**config.mk**
```make
export PLATFORM = asap7
export DESIGN_NAME = uart_reg_bridge
export DESIGN_NICKNAME = d
export VERILOG_FILES = /design/src/rtl/uart_reg_bridge.sv
export SDC_FILE = /design/constraint.sdc
export NUM_CORES = 1
export LEC_CHECK = 0
export BUFFER_PORTS_ARGS = -buffer_cell BUFx2_ASAP7_75t_R
export CAP_MARGIN = 20
export CORE_ASPECT_RATIO = 0.6
export CORE_MARGIN = 1.2
export CORE_UTILIZATION = 62
export CORNER = WC
export DETAILED_ROUTE_END_ITERATION = 8
export HOLD_SLACK_MARGIN = 12.0
export PLACE_DENSITY = 0.86
export SLEW_MARGIN = 5
export SYNTH_ARGS = -nofsm -noshare
export SYNTH_HDL_FRONTEND = slang
export SYNTH_SLANG_ARGS = --single-unit
```
**constraint.sdc**
```tcl
# times in ps, capacitances in fF
create_clock -name i_SysClock -period 810 [get_ports i_SysClock]
set_input_delay 162 -clock i_SysClock [delete_from_list [all_inputs] [get_ports i_SysClock]]
set_output_delay 162 -clock i_SysClock [all_outputs]
set_load 5 [all_outputs]
```
**src/rtl/uart_reg_bridge.sv**
```systemverilog
// uart_reg_bridge: byte-level request/response responder between a UART
// rx/tx pair and an 8-bit register bus.
//   Requests: 0x57 addr data -> write, answered 0x4B
//             0x52 addr      -> read, answered with the register byte
//             anything else  -> answered 0x3F
// Ports:
//   i_SysClock, i_Reset            clock, synchronous active-high reset
//   i_RxByte, i_RxDone             received byte + completion (edge-detected)
//   o_TxByte, o_TxValid, i_TxDone  response byte handshake with uart_tx
//   o_RegAddr, o_RegWrData         register bus address / write data
//   o_RegWr, o_RegRd, i_RegRdData  one-cycle strobes, read data
//   o_Busy, o_Overrun              not-idle flag, dropped-byte pulse
module uart_reg_bridge #(
  parameter int unsigned SYS_CLOCK     = 50000000,
  parameter int unsigned UART_BAUDRATE = 115200,
  parameter int unsigned TIMEOUT_BITS  = 20
) (
  input  logic       i_SysClock,
  input  logic       i_Reset,
  input  logic [7:0] i_RxByte,
  input  logic       i_RxDone,
  output logic [7:0] o_TxByte,
  output logic       o_TxValid,
  input  logic       i_TxDone,
  output logic [7:0] o_RegAddr,
  output logic [7:0] o_RegWrData,
  output logic       o_RegWr,
  output logic       o_RegRd,
  input  logic [7:0] i_RegRdData,
  output logic       o_Busy,
  output logic       o_Overrun
);

  localparam int unsigned TimeoutCycles = TIMEOUT_BITS * SYS_CLOCK / UART_BAUDRATE;
  localparam logic [31:0] TimeoutLast   = 32'(TimeoutCycles - 1);

  localparam logic [7:0] CmdWrite = 8'h57;
  localparam logic [7:0] CmdRead  = 8'h52;
  localparam logic [7:0] RspAck   = 8'h4B;
  localparam logic [7:0] RspErr   = 8'h3F;

  typedef enum logic [2:0] {
    ST_IDLE, ST_GET_ADDR, ST_GET_DATA, ST_REG_WRITE,
    ST_REG_READ, ST_READ_WAIT, ST_SEND, ST_SEND_GAP
  } state_e;

  state_e      state_q, state_d;
  logic        rx_done_q, tx_done_q;
  logic        rx_rise, tx_rise, to_expire;
  logic [31:0] to_cnt_q, to_cnt_d;
  logic        wr_flag_q, wr_flag_d;
  logic [7:0]  tx_byte_q, tx_byte_d;
  logic [7:0]  addr_q, addr_d;
  logic [7:0]  wdata_q, wdata_d;
  logic        tx_valid_q, tx_valid_d;
  logic        reg_wr_q, reg_wr_d;
  logic        reg_rd_q, reg_rd_d;
  logic        busy_q, busy_d;
  logic        overrun_q, overrun_d;

  assign rx_rise   = i_RxDone & ~rx_done_q;
  assign tx_rise   = i_TxDone & ~tx_done_q;
  // An arriving byte takes priority over an expiring timeout
  assign to_expire = ((state_q == ST_GET_ADDR) || (state_q == ST_GET_DATA)) &&
                     !rx_rise && (to_cnt_q == TimeoutLast);

  // State register, edge-detect history and timeout counter
  always_ff @(posedge i_SysClock) begin
    if (i_Reset) begin
      state_q   <= ST_IDLE;
      rx_done_q <= 1'b0;
      tx_done_q <= 1'b0;
      to_cnt_q  <= '0;
    end else begin
      state_q   <= state_d;
      rx_done_q <= i_RxDone;
      tx_done_q <= i_TxDone;
      to_cnt_q  <= to_cnt_d;
    end
  end

  // Next-state logic; the counter only advances while waiting for frame bytes
  always_comb begin
    state_d  = state_q;
    to_cnt_d = '0;
    unique case (state_q)
      ST_IDLE: begin
        if (rx_rise) begin
          if ((i_RxByte == CmdWrite) || (i_RxByte == CmdRead)) state_d = ST_GET_ADDR;
          else state_d = ST_SEND;
        end
      end
      ST_GET_ADDR: begin
        if (rx_rise)        state_d = wr_flag_q ? ST_GET_DATA : ST_REG_READ;
        else if (to_expire) state_d = ST_IDLE;
        else                to_cnt_d = to_cnt_q + 32'd1;
      end
      ST_GET_DATA: begin
        if (rx_rise)        state_d = ST_REG_WRITE;
        else if (to_expire) state_d = ST_IDLE;
        else                to_cnt_d = to_cnt_q + 32'd1;
      end
      ST_REG_WRITE: state_d = ST_SEND;
      ST_REG_READ:  state_d = ST_READ_WAIT;
      ST_READ_WAIT: state_d = ST_SEND;
      ST_SEND:      if (tx_rise) state_d = ST_SEND_GAP;
      ST_SEND_GAP:  state_d = ST_IDLE;
      default:      state_d = ST_IDLE;
    endcase
  end

  // Next values of the registered outputs and frame fields
  always_comb begin
    tx_byte_d  = tx_byte_q;
    addr_d     = addr_q;
    wdata_d    = wdata_q;
    wr_flag_d  = wr_flag_q;
    tx_valid_d = 1'b0;
    reg_wr_d   = 1'b0;
    reg_rd_d   = 1'b0;
    overrun_d  = 1'b0;
    busy_d     = (state_d != ST_IDLE);
    unique case (state_q)
      ST_IDLE: begin
        if (rx_rise) begin
          wr_flag_d = (i_RxByte == CmdWrite);
          if ((i_RxByte != CmdWrite) && (i_RxByte != CmdRead)) tx_byte_d = RspErr;
        end
      end
      ST_GET_ADDR: if (rx_rise) addr_d = i_RxByte;
      ST_GET_DATA: if (rx_rise) wdata_d = i_RxByte;
      ST_REG_WRITE: begin
        reg_wr_d  = 1'b1;
        tx_byte_d = RspAck;
        overrun_d = rx_rise;
      end
      ST_REG_READ: begin
        reg_rd_d  = 1'b1;
        overrun_d = rx_rise;
      end
      ST_READ_WAIT: begin
        tx_byte_d = i_RegRdData;
        overrun_d = rx_rise;
      end
      // Valid drops on the same edge the TX completion is seen
      ST_SEND: begin
        tx_valid_d = !tx_rise;
        overrun_d  = rx_rise;
      end
      ST_SEND_GAP: overrun_d = rx_rise;
      default: ;
    endcase
  end

  // Output and frame-field registers
  always_ff @(posedge i_SysClock) begin
    if (i_Reset) begin
      tx_byte_q  <= '0;
      addr_q     <= '0;
      wdata_q    <= '0;
      wr_flag_q  <= 1'b0;
      tx_valid_q <= 1'b0;
      reg_wr_q   <= 1'b0;
      reg_rd_q   <= 1'b0;
      busy_q     <= 1'b0;
      overrun_q  <= 1'b0;
    end else begin
      tx_byte_q  <= tx_byte_d;
      addr_q     <= addr_d;
      wdata_q    <= wdata_d;
      wr_flag_q  <= wr_flag_d;
      tx_valid_q <= tx_valid_d;
      reg_wr_q   <= reg_wr_d;
      reg_rd_q   <= reg_rd_d;
      busy_q     <= busy_d;
      overrun_q  <= overrun_d;
    end
  end

  assign o_TxByte    = tx_byte_q;
  assign o_TxValid   = tx_valid_q;
  assign o_RegAddr   = addr_q;
  assign o_RegWrData = wdata_q;
  assign o_RegWr     = reg_wr_q;
  assign o_RegRd     = reg_rd_q;
  assign o_Busy      = busy_q;
  assign o_Overrun   = overrun_q;

endmodule

```
Word-level counts from Yosys, hierarchy flattened. Cells that the tools add are included.

Register bits: 67. Bits in latches: 0. Bits in writable memories: 0. Memory bits (read-only): 0. Input port bits: 20. Output and inout port bits: 29. Word-level logic and storage cells: 68. Memories kept: 0.

Add/sub/neg operators: 1. Multiply operators: 0. Divide/modulo/power cells: 0. $lt $le $gt $ge: 0. Equality and inequality tests: 14. Shift-type cells: 0. Muxes and demuxes: 13. Bitwise operators: 7. Reductions and logical operators: 20.

Operators by type and width (number): adder 32 x 1 -> 32 bit, second input constant (1); equality test 32 x 14 -> 1 bit, second input constant (1); one-hot mux 8 bit (3 select lines) (1); 2-to-1 mux 3 bit (7); one-hot mux 3 bit (7 select lines) (1); equality test 8 x 7 -> 1 bit, second input constant (2); 2-to-1 mux 8 bit (2); != test 8 x 7 -> 1 bit, second input constant (2); equality test 3 bit, second input constant (4); OR reduction 2 bit (4); equality test 3 x 2 -> 1 bit, second input constant (2); AND reduction 2 bit (3); nonzero test 3 bit (2); inverter 1 bit (5); OR reduction 5 bit (1); != test 2 bit, second input constant (2); OR reduction 4 bit (1); equality test 3 x 1 -> 1 bit, second input constant (1); logical AND 1 bit (3); logical NOT 3 bit (1); AND reduction 3 bit (1); bitwise AND 1 bit (2); logical NOT 1 bit (2); logical OR 1 bit (2); 2-to-1 mux 1 bit (2).

Longest topological paths before layout. Gate-level depths: netlist of the first run.

Word-level depth: 9. Gate-level depth with buffers: 7. Depth with buffers taken out: 6.

Worst setup path before layout of the first run. Ideal clock, no wire load.

Path type: register -> register. Start: register to_cnt_q[0]. End: register to_cnt_q[24]. Library setup time: 27.6 ps. Arrival time: 505.3 ps. Data required time: 782.4 ps. Path slack: 277.2 ps. Cell stages (with the launch flop): 8. Path buffers: 1. Period minus slack after synthesis: 532.8 ps. Cell sequence: DFFHQNx1 OR5x1 BUFx3 OR4x2 OR3x1 OR4x1 XOR2x2 AND2x4.

Word-level cells in the longest chain between the ends: 3. Elaborated cells on any way between the ends: 4. Classes of those cells: 1 x add/sub; 1 x eq/ne; 2 x reduce/logical.

RTL lines: start, declared (RTL line 50) `logic [31:0] to_cnt_q, to_cnt_d;`; start signal, assigned (RTL line 78) `to_cnt_q <= to_cnt_d;`; parallel branches: the longest is 3 deep, another holds adder 32 x 1 -> 32 bit.

Several ways; the timed one is not identified. A chain may end at the register's enable or synchronous reset.

Worst setup path after layout of the first run.
Start: register to_cnt_q[3]. End: register to_cnt_q[24].

Same word-level chain as after synthesis.

==> flow_summary.yaml, run 1 <==
power_and_ir_drop:
  p_leak_uw: 0.6354
  power.share.clock: 0.257
  ir_drop_v: 0.002992
  p_sw_uw: 64.82
  p_comb_frac: 0.284
  p_per_area_mw_per_mm2: 4347
  p_seq_frac: 0.458
  p_sw_frac: 0.3043
  internal_power_uw: 147.6
placement:
  place.gp.congestion: 0.5857
  dp.cells: 415
  dpl_cell_area_um2: 47.22
  place.port_buffers: 48
  dpl.hpwl_um: 572.7
clock_tree:
  cts_resized: 0
  numCtsBuffers: 9
  clk_latency_ps: 90
  h-tree-depth: 3
  clkTransAtPathRegs_ps: 30
  cts_tree: "done"
  cts_max_path_buffers: 2
  root_buffer: "BUFx4"
  ctsHoldBuffers: 0
  cts_setup_buffers: 0
  cts.sinks: 67
sta:
  slew_headroom: 0.3289
  rsz0062_at_grt: "no"
  skew_ps: 5.768
  whs_ps: 97.88
  slew_violations: 0
  setup_tns_ps: 0
  setup_viol: 0
  tightest_slew_ps: 214.8
  period_share: 0.6972
  fmax_mhz: 1771
  report.final.hold_viol_count: 0
  period_needed_ps: 564.7
critical_path:
  start_kind: "flip-flop"
  critical_path_class: "flip-flop to flip-flop"
  cp_max_fo: 8
  cp.required_ps: 880
  arrival_ps: 635
  cp-end-kind: "flip-flop"
global_route:
  gr-total-overflow: 0
  grt_pass1_wl_um: 1228
  grt_max_degree: 33
  grt_util_all_layers: 0.08113
  grt_pass1_vias: 2613
finish:
  antenna_cells: 0
  stdcell_count: 431
  drive_gt1_frac: 0.3377
  syn2layout_area_growth_pct: 10.27
  final_cell_area_um2: 49.00
  finish.utilization: 0.7270
  nNetsFinal: 400
yosys:
  synth_nets: 369
  async_reset_ff_frac: 0
  yosys_warnings: 1
  yosys.cell_types.count: 28
  syn_area_um2: 44.44
  ys_seq_area_frac: 0.4396
  synth_seq_cells: 67
  synthCells: 349
  synthDominantCellAreaShare: 0.4396
  ys.flop_type: "DFFHQNx1"
  synth_area_leaders: "DFFHQNx1 44%, NAND2x1 5.9%, AND3x1 5.1%"
  avgSynthCellArea_um2: 0.1273
  yosysTopAreaCell: "DFFHQNx1"
die:
  initial_core_util: 0.6593
  chipHeight_um: 8.957
  core-area_um2: 67.40
  die_area_um2: 119.4
  num_io_pins: 49
  rows: 23
  die_x_um: 13.33
routing:
  wl_um: 758
  drtAntennaViolNets: 0
  drc: 0
  dr.pass1.iters: 4
  drt-vias-per-instance: 7.023
  wire_per_inst_um: 1.759
  num_vias: 3027
  drt_iter0_markers: 61
status:
  outcome: "finished, final reports clean"
run:
  cap_violations: 0
worst_hold_path:
  hold_path.class: "flip-flop to flip-flop"
-- cells in the final DEF, fill, tap and decap left out, types with 7 or more instances in the layout --
cell type and count:
OR4x1 12, AND2x2 19, BUFx4 9, NAND2x1 30
AO221x1 7, DFFHQNx1 67, XOR2x2 9, OR3x1 19
BUFx2 52, OA211x2 17, AO21x1 18, NOR2x1 9
INVx1 50, AND3x1 26
-- cell type report --
class / instances / area, um2
Multi-Input combinational cell: 203 / 20.59
Sequential cell: 67 / 19.54
Fill cell: 368 / 18.40
Timing Repair Buffer: 49 / 3.572
Inverter: 50 / 2.187
Clock buffer: 16 / 1.779
Tap cell: 46 / 1.341
-- per-stage QoR --
step	worst slack, ps	power, uW
after floorplan	277.2	152.7
after global placement	258.7	160.6
after detailed placement	251.2	161.1
after CTS	247.0	213.7
after global routing	233.6	219.8
final	245.3	213.0
-- cell families after synthesis --
kind of cell / share of synthesized area
simple gates: 0.2726
buf+inv: 0.09711
flops: 0.4396
compound gates: 0.1473
xor+xnor: 0.04331
-- state kept, by name, summed over array words and instances (netlist names) --
signal       count
o_Busy           1
o_Overrun        1
o_RegAddr        8
o_RegRd          1
o_RegWr          1
o_RegWrData      8
o_TxByte         8
o_TxValid        1
rx_done_q        1
state_q          3
to_cnt_q        32
tx_done_q        1
wr_flag_q        1
-- cells in the mapped netlist (2+ instances only) --
master and count:
AND2x2 19, AND3x1 26, AND3x2 2, AND4x1 4, AO21x1 18, AO221x1 7
AO32x1 3, BUFx2 28, DFFHQNx1 67, INVx1 50, NAND2x1 30, NOR2x1 9
OA211x2 17, OA21x2 5, OAI21x1 6, OR2x2 5, OR3x1 19, OR4x1 12
OR5x1 3, XNOR2x2 3, XOR2x2 9
-- worst paths after layout --
path	startpoint	endpoint	slack, ps	depth (start not counted)
max	to_cnt_q[3]	to_cnt_q[24]	245	6
max reg2reg	to_cnt_q[3]	to_cnt_q[24]	245	6
min reg2reg	tx_done_q	o_TxValid	98	2
min	tx_done_q	o_TxValid	98	2
-- power by group through the flow --
stage / clock network (uW) / logic [uW] / registers (uW)
after floorplan: 0 / 54.9 / 97.8
after global placement: 0 / 60.0 / 101
after detailed placement: 0 / 60.5 / 101
after CTS: 55.4 / 60.8 / 97.6
after global routing: 58.0 / 63.6 / 98.2
final: 54.8 / 60.6 / 97.7
-- metal layers --
layer,wire [um],track usage
M5,28,0.02936
M2,337,0.2043
M7,0,0
M4,96,0.04653
M6,0,0
M3,295,0.1221
-- critical path, cell delays in order (launching register included) --
cell and delay (ps):
DFFHQNx1 98, OR5x1 112, OR4x2 99, OR3x1 69, OR4x1 78, XOR2x2 59
AND2x4 27
No activity file was read; power rests on OpenSTA's default activity.
==> inputs of run 2 (changes only) <==
--- a/config.mk
+++ b/config.mk
@@ -9,11 +9,11 @@
 export CAP_MARGIN = 20
 export CORE_ASPECT_RATIO = 0.6
 export CORE_MARGIN = 1.2
-export CORE_UTILIZATION = 62
+export CORE_UTILIZATION = 52
 export CORNER = WC
 export DETAILED_ROUTE_END_ITERATION = 8
 export HOLD_SLACK_MARGIN = 12.0
-export PLACE_DENSITY = 0.86
+export PLACE_DENSITY = 0.77
 export SLEW_MARGIN = 5
 export SYNTH_ARGS = -nofsm -noshare
 export SYNTH_HDL_FRONTEND = slang
==> constraint.sdc (replaced) <==
# times in ps, capacitances in fF
create_clock -name i_SysClock -period 470 [get_ports i_SysClock]
set_input_delay 94 -clock i_SysClock [delete_from_list [all_inputs] [get_ports i_SysClock]]
set_output_delay 94 -clock i_SysClock [all_outputs]
set_load 5 [all_outputs]
==> run 2 against run 1 <==
Against the previous run: total power rose by 84%; largest cell class unchanged; maximum frequency rose by 21%; critical path type unchanged; wire length rose by 6.7%; largest power group unchanged.
==> flow_summary.yaml, run 2 (synthesis gave the netlist of run 1 again) <==
clock_tree:
  ctsHoldBuffers: 0
  cts_tree: "done"
  cts_max_path_buffers: 2
  clk_latency_ps: 91
  root_buffer: "BUFx4"
  cts.sinks: 67
  numCtsBuffers: 9
  cts_setup_buffers: 0
  h-tree-depth: 3
  cts_resized: 0
  clkTransAtPathRegs_ps: 33
routing:
  drt-vias-per-instance: 6.783
  drc: 0
  m4_wirelength_um: 85
  wl_um: 809
  drt_iter0_markers: 39
  wire_per_inst_um: 1.725
  dr.pass1.iters: 3
  num_vias: 3181
  wl_m3_um: 310
  drtAntennaViolNets: 0
  wl_m2_um: 386
finish:
  finish.utilization: 0.6505
  syn2layout_area_growth_pct: 17.39
  antenna_cells: 0
  layout_common_cells: "80 x BUFx2, 67 x DFFHQNx1, 50 x INVx1, 30 x NAND2x1, 26 x AND3x1"
  top_register: "to_cnt_q"
  nNetsFinal: 434
  final_cell_area_um2: 52.17
  drive_gt1_frac: 0.3914
  stdcell_count: 469
  layout_commonest_cell: "BUFx2"
  largest_reg_flops: 32
critical_path:
  cp_max_fo: 6
  critical_path_class: "flip-flop to flip-flop"
  crit_path_start: "to_cnt_q[3]"
  r2r-start: "to_cnt_q[3]"
  cpPeakStageDelay_ps: 83
  rr_endpoint: "to_cnt_q[20]"
  endpoint: "to_cnt_q[20]"
  r2r.worst_path.cells: 7
  cp-end-kind: "flip-flop"
  slowest_stage: "DFFHQNx1"
  path_cells: "OR5x1 -> OR4x2 -> BUFx3 -> OR2x2 -> OR4x1 -> NAND2x1 -> AND3x1"
  reg2reg_slack_ps: 4
  arrival_ps: 536
  start_kind: "flip-flop"
  cp.required_ps: 540
power_and_ir_drop:
  power.share.clock: 0.289
  p_sw_frac: 0.2990
  p_seq_frac: 0.417
  p_comb_frac: 0.294
  ir_drop_v: 0.002599
  p_leak_uw: 0.7055
  total_power_uw: 392.9
  p_sw_uw: 117.5
  p_per_area_mw_per_mm2: 7531
  internal_power_uw: 274.7
die:
  die_x_um: 14.33
  die_area_um2: 137.0
  rows: 25
  initial_core_util: 0.5542
  num_io_pins: 49
  core-area_um2: 80.19
  chipHeight_um: 9.560
placement:
  dpl.hpwl_um: 615.8
  dpl_cell_area_um2: 49.91
  place.gp.congestion: 0.5736
  place.port_buffers: 48
  dp.cells: 452
sta:
  period_share: 0.9907
  report.final.hold_viol_count: 0
  fmax_mhz: 2148
  whs_ps: 37.12
  rsz0062_at_grt: "yes"
  slew_headroom: 0.3689
  tightest_slew_ps: 201.9
  skew_ps: 5.251
  slew_violations: 0
  period_needed_ps: 465.6
  setup_viol: 0
worst_hold_path:
  hold_path.class: "primary input to flip-flop"
run:
  cap_violations: 0
global_route:
  grt_busiest_layer: "M2"
  grt_use_m3: 0.1141
  globalRoutem2Util: 0.1948
  grt_pass1_vias: 2823
  grt_use_m4: 0.03593
  gr-total-overflow: 0
  grt_util_all_layers: 0.07546
  grt_pass1_wl_um: 1311
  grt_max_degree: 23
status:
  outcome: "finished, final reports clean"
## run 2: area by class of cell
cell class | instances | area (um2)
Fill cell | 409 | 28.02
Tap cell | 50 | 1.458
Clock inverter | 1 | 0.07290
Sequential cell | 67 | 19.54
Multi-Input combinational cell | 203 | 20.59
Inverter | 50 | 2.187
Timing Repair Buffer | 83 | 6.211
Clock buffer | 15 | 2.114
## run 2: worst min path at each step
stage | start | to | cells after the start
final | i_TxDone | tx_done_q | 2
after global routing | i_TxDone | tx_done_q | 2
after CTS | i_TxDone | tx_done_q | 2
after detailed placement | tx_done_q | o_TxValid | 2
after global placement | tx_done_q | o_TxValid | 2
after floorplan | tx_done_q | o_TxValid | 2
## run 2: metrics by stage
stage | worst slack [ps] | TNS [ps]
final | 4.354 | 0
after detailed placement | 4.704 | 0
after CTS | 4.266 | 0
after global routing | -5.956 | -15.82
after floorplan | -60.59 | -258.5
after global placement | 8.808 | 0
## run 2: routing by layer
layer | part of all wire | up-vias
M3 | 0.38 | 187
M7 | 0 | -
M4 | 0.11 | 35
M1 | - | 1294
M2 | 0.48 | 1665
M5 | 0.032 | 0
M6 | 0 | 0
## run 2: critical path, delay by kind of cell (launching register included)
kind	cells	cell delay, ps
and+or+nand+nor	6	322
buffers and inverters	1	39
DFF	1	83
## run 2: power by group through the flow
stage,clock [uW],combinational (uW),sequential [uW]
3_3_place_gp,0,115,169
2_1_floorplan,0,94.3,168
4_1_cts,115,116,164
6_report,114,116,164
5_1_grt,119,121,164
3_5_place_dp,0,116,169
==> inputs of run 3 (changes only) <==
--- a/config.mk
+++ b/config.mk
@@ -13,7 +13,7 @@
 export CORNER = WC
 export DETAILED_ROUTE_END_ITERATION = 8
 export HOLD_SLACK_MARGIN = 12.0
-export PLACE_DENSITY = 0.77
+export PLACE_DENSITY = 0.78
 export SLEW_MARGIN = 5
 export SYNTH_ARGS = -nofsm -noshare
 export SYNTH_HDL_FRONTEND = slang
==> run 3 against run 2 <==
Against the previous run: the run now ends with negative setup slack unresolved; critical path depth fell by 1; design area rose by 0.59%; clock skew up 1.5 ps; clock power grew 13%; critical endpoint is now to_cnt_q[31].
==> flow_summary.yaml, run 3 (synthesis gave the netlist of run 1 again) <==
critical_path:
  critical_path_class: "flip-flop to flip-flop"
  cp_max_fo: 5
  r2r.worst_path.cells: 6
  rr_endpoint: "to_cnt_q[31]"
  reg2reg_slack_ps: -5
  r2r-start: "to_cnt_q[4]"
  cp.required_ps: 540
  start_kind: "flip-flop"
  cp-end-kind: "flip-flop"
  arrival_ps: 546
routing:
  num_vias: 3133
  wl_um: 843
  drt-vias-per-instance: 6.680
  drtAntennaViolNets: 0
  drc: 0
  drt_iter0_markers: 65
  wire_per_inst_um: 1.797
  dr.pass1.iters: 4
power_and_ir_drop:
  p_per_area_mw_per_mm2: 7750
  p_leak_uw: 0.7101
  total_power_uw: 406.7
  ir_drop_v: 0.002647
sta:
  skew_ps: 6.746
  setup_slack_ps: -5.352
  slew_violations: 0
  setup_viol: 5
  setup_tns_ps: -18.05
  slew_headroom: 0.4609
  period_share: 1.011
  rsz0062_at_grt: "yes"
  fmax_mhz: 2104
  tightest_slew_ps: 172.5
  whs_ps: 35.90
  period_needed_ps: 475.4
  report.final.hold_viol_count: 0
clock_tree:
  cts_tree: "done"
  cts_max_path_buffers: 2
  numCtsBuffers: 9
  clk_latency_ps: 92
  root_buffer: "BUFx4"
  ctsHoldBuffers: 0
  clkTransAtPathRegs_ps: 35
  h-tree-depth: 3
  cts.sinks: 67
global_route:
  grt_max_degree: 33
  grt_util_all_layers: 0.07796
  grt_pass1_vias: 2849
  gr-total-overflow: 0
  grt_pass1_wl_um: 1348
die:
  die_area_um2: 137.0
  chipHeight_um: 9.560
  rows: 25
  initial_core_util: 0.5542
  die_x_um: 14.33
  num_io_pins: 49
  core-area_um2: 80.19
placement:
  place.gp.congestion: 0.5966
  dpl.hpwl_um: 637.9
  dpl_cell_area_um2: 49.54
  place.port_buffers: 48
  place_ws_ps: 0.1437
finish:
  nFillCells: 389
  final_cell_area_um2: 52.47
  layout_commonest_cell: "BUFx2"
  layout_common_cells: "82 x BUFx2, 67 x DFFHQNx1, 50 x INVx1, 30 x NAND2x1, 26 x AND3x1"
  nNetsFinal: 434
  largest_reg_flops: 32
  syn2layout_area_growth_pct: 18.08
  drive_gt1_frac: 0.3914
  antenna_cells: 0
  top_register: "to_cnt_q"
worst_hold_path:
  hold_path.class: "primary input to flip-flop"
  min_to: "rx_done_q"
  min-delay-start: "i_RxDone"
  whs_path_depth: 2
status:
  violations: "negative setup slack"
  outcome: "finished, violations left"
run:
  cap_violations: 0
run 3: timing repair:
item	CTS	global route
resized for setup	2	1
pin swaps	3	9
setup buffers	0	4
setup endpoints to repair	3	7
run 3: worst max-delay path by stage:
stage / startpoint / endpoint
2_1_floorplan: to_cnt_q[0] / to_cnt_q[24]
3_3_place_gp: to_cnt_q[4] / to_cnt_q[23]
3_5_place_dp: to_cnt_q[4] / to_cnt_q[23]
4_1_cts: to_cnt_q[0] / to_cnt_q[29]
5_1_grt: to_cnt_q[4] / to_cnt_q[29]
6_report: to_cnt_q[4] / to_cnt_q[31]
run 3: per-stage QoR:
stage | util | instances
after floorplan | - | 349
after global placement | 0.6178 | 449
after detailed placement | 0.6178 | 449
after CTS | 0.6500 | 465
after global routing | 0.6544 | 469
final | 0.6544 | 469
run 3: routing by layer:
metal  global-route usage  wire (um)  share of wire
M2                 0.1960        386           0.46
M3                 0.1216        334           0.40
M4                0.04135         90           0.11
M5                0.02431         31          0.037
M6                      0          0              0
M7                      0          0              0
run 3: layout make-up:
type                    instances  area (um2)  share of cell area
multi-input cells             203       20.59              0.3923
clock buffers                  16       2.508             0.04779
well taps                      50       1.458             0.02779
inverters                      50       2.187             0.04168
flip-flops and latches         67       19.54              0.3723
repair buffers                 83       6.197              0.1181
run 3: worst max-delay path, stage by stage, from the launching register on:
cell,delay [ps]
DFFHQNx1,85
OR5x1,82
OR4x2,79
OR3x2,71
OR3x1,56
XOR2x2,51
AND2x2,28
run 3: power by group:
group / switching, uW / internal, uW
Combinational: 65.3 / 48.4
Clock: 47.2 / 81.7
Sequential: 6.07 / 157
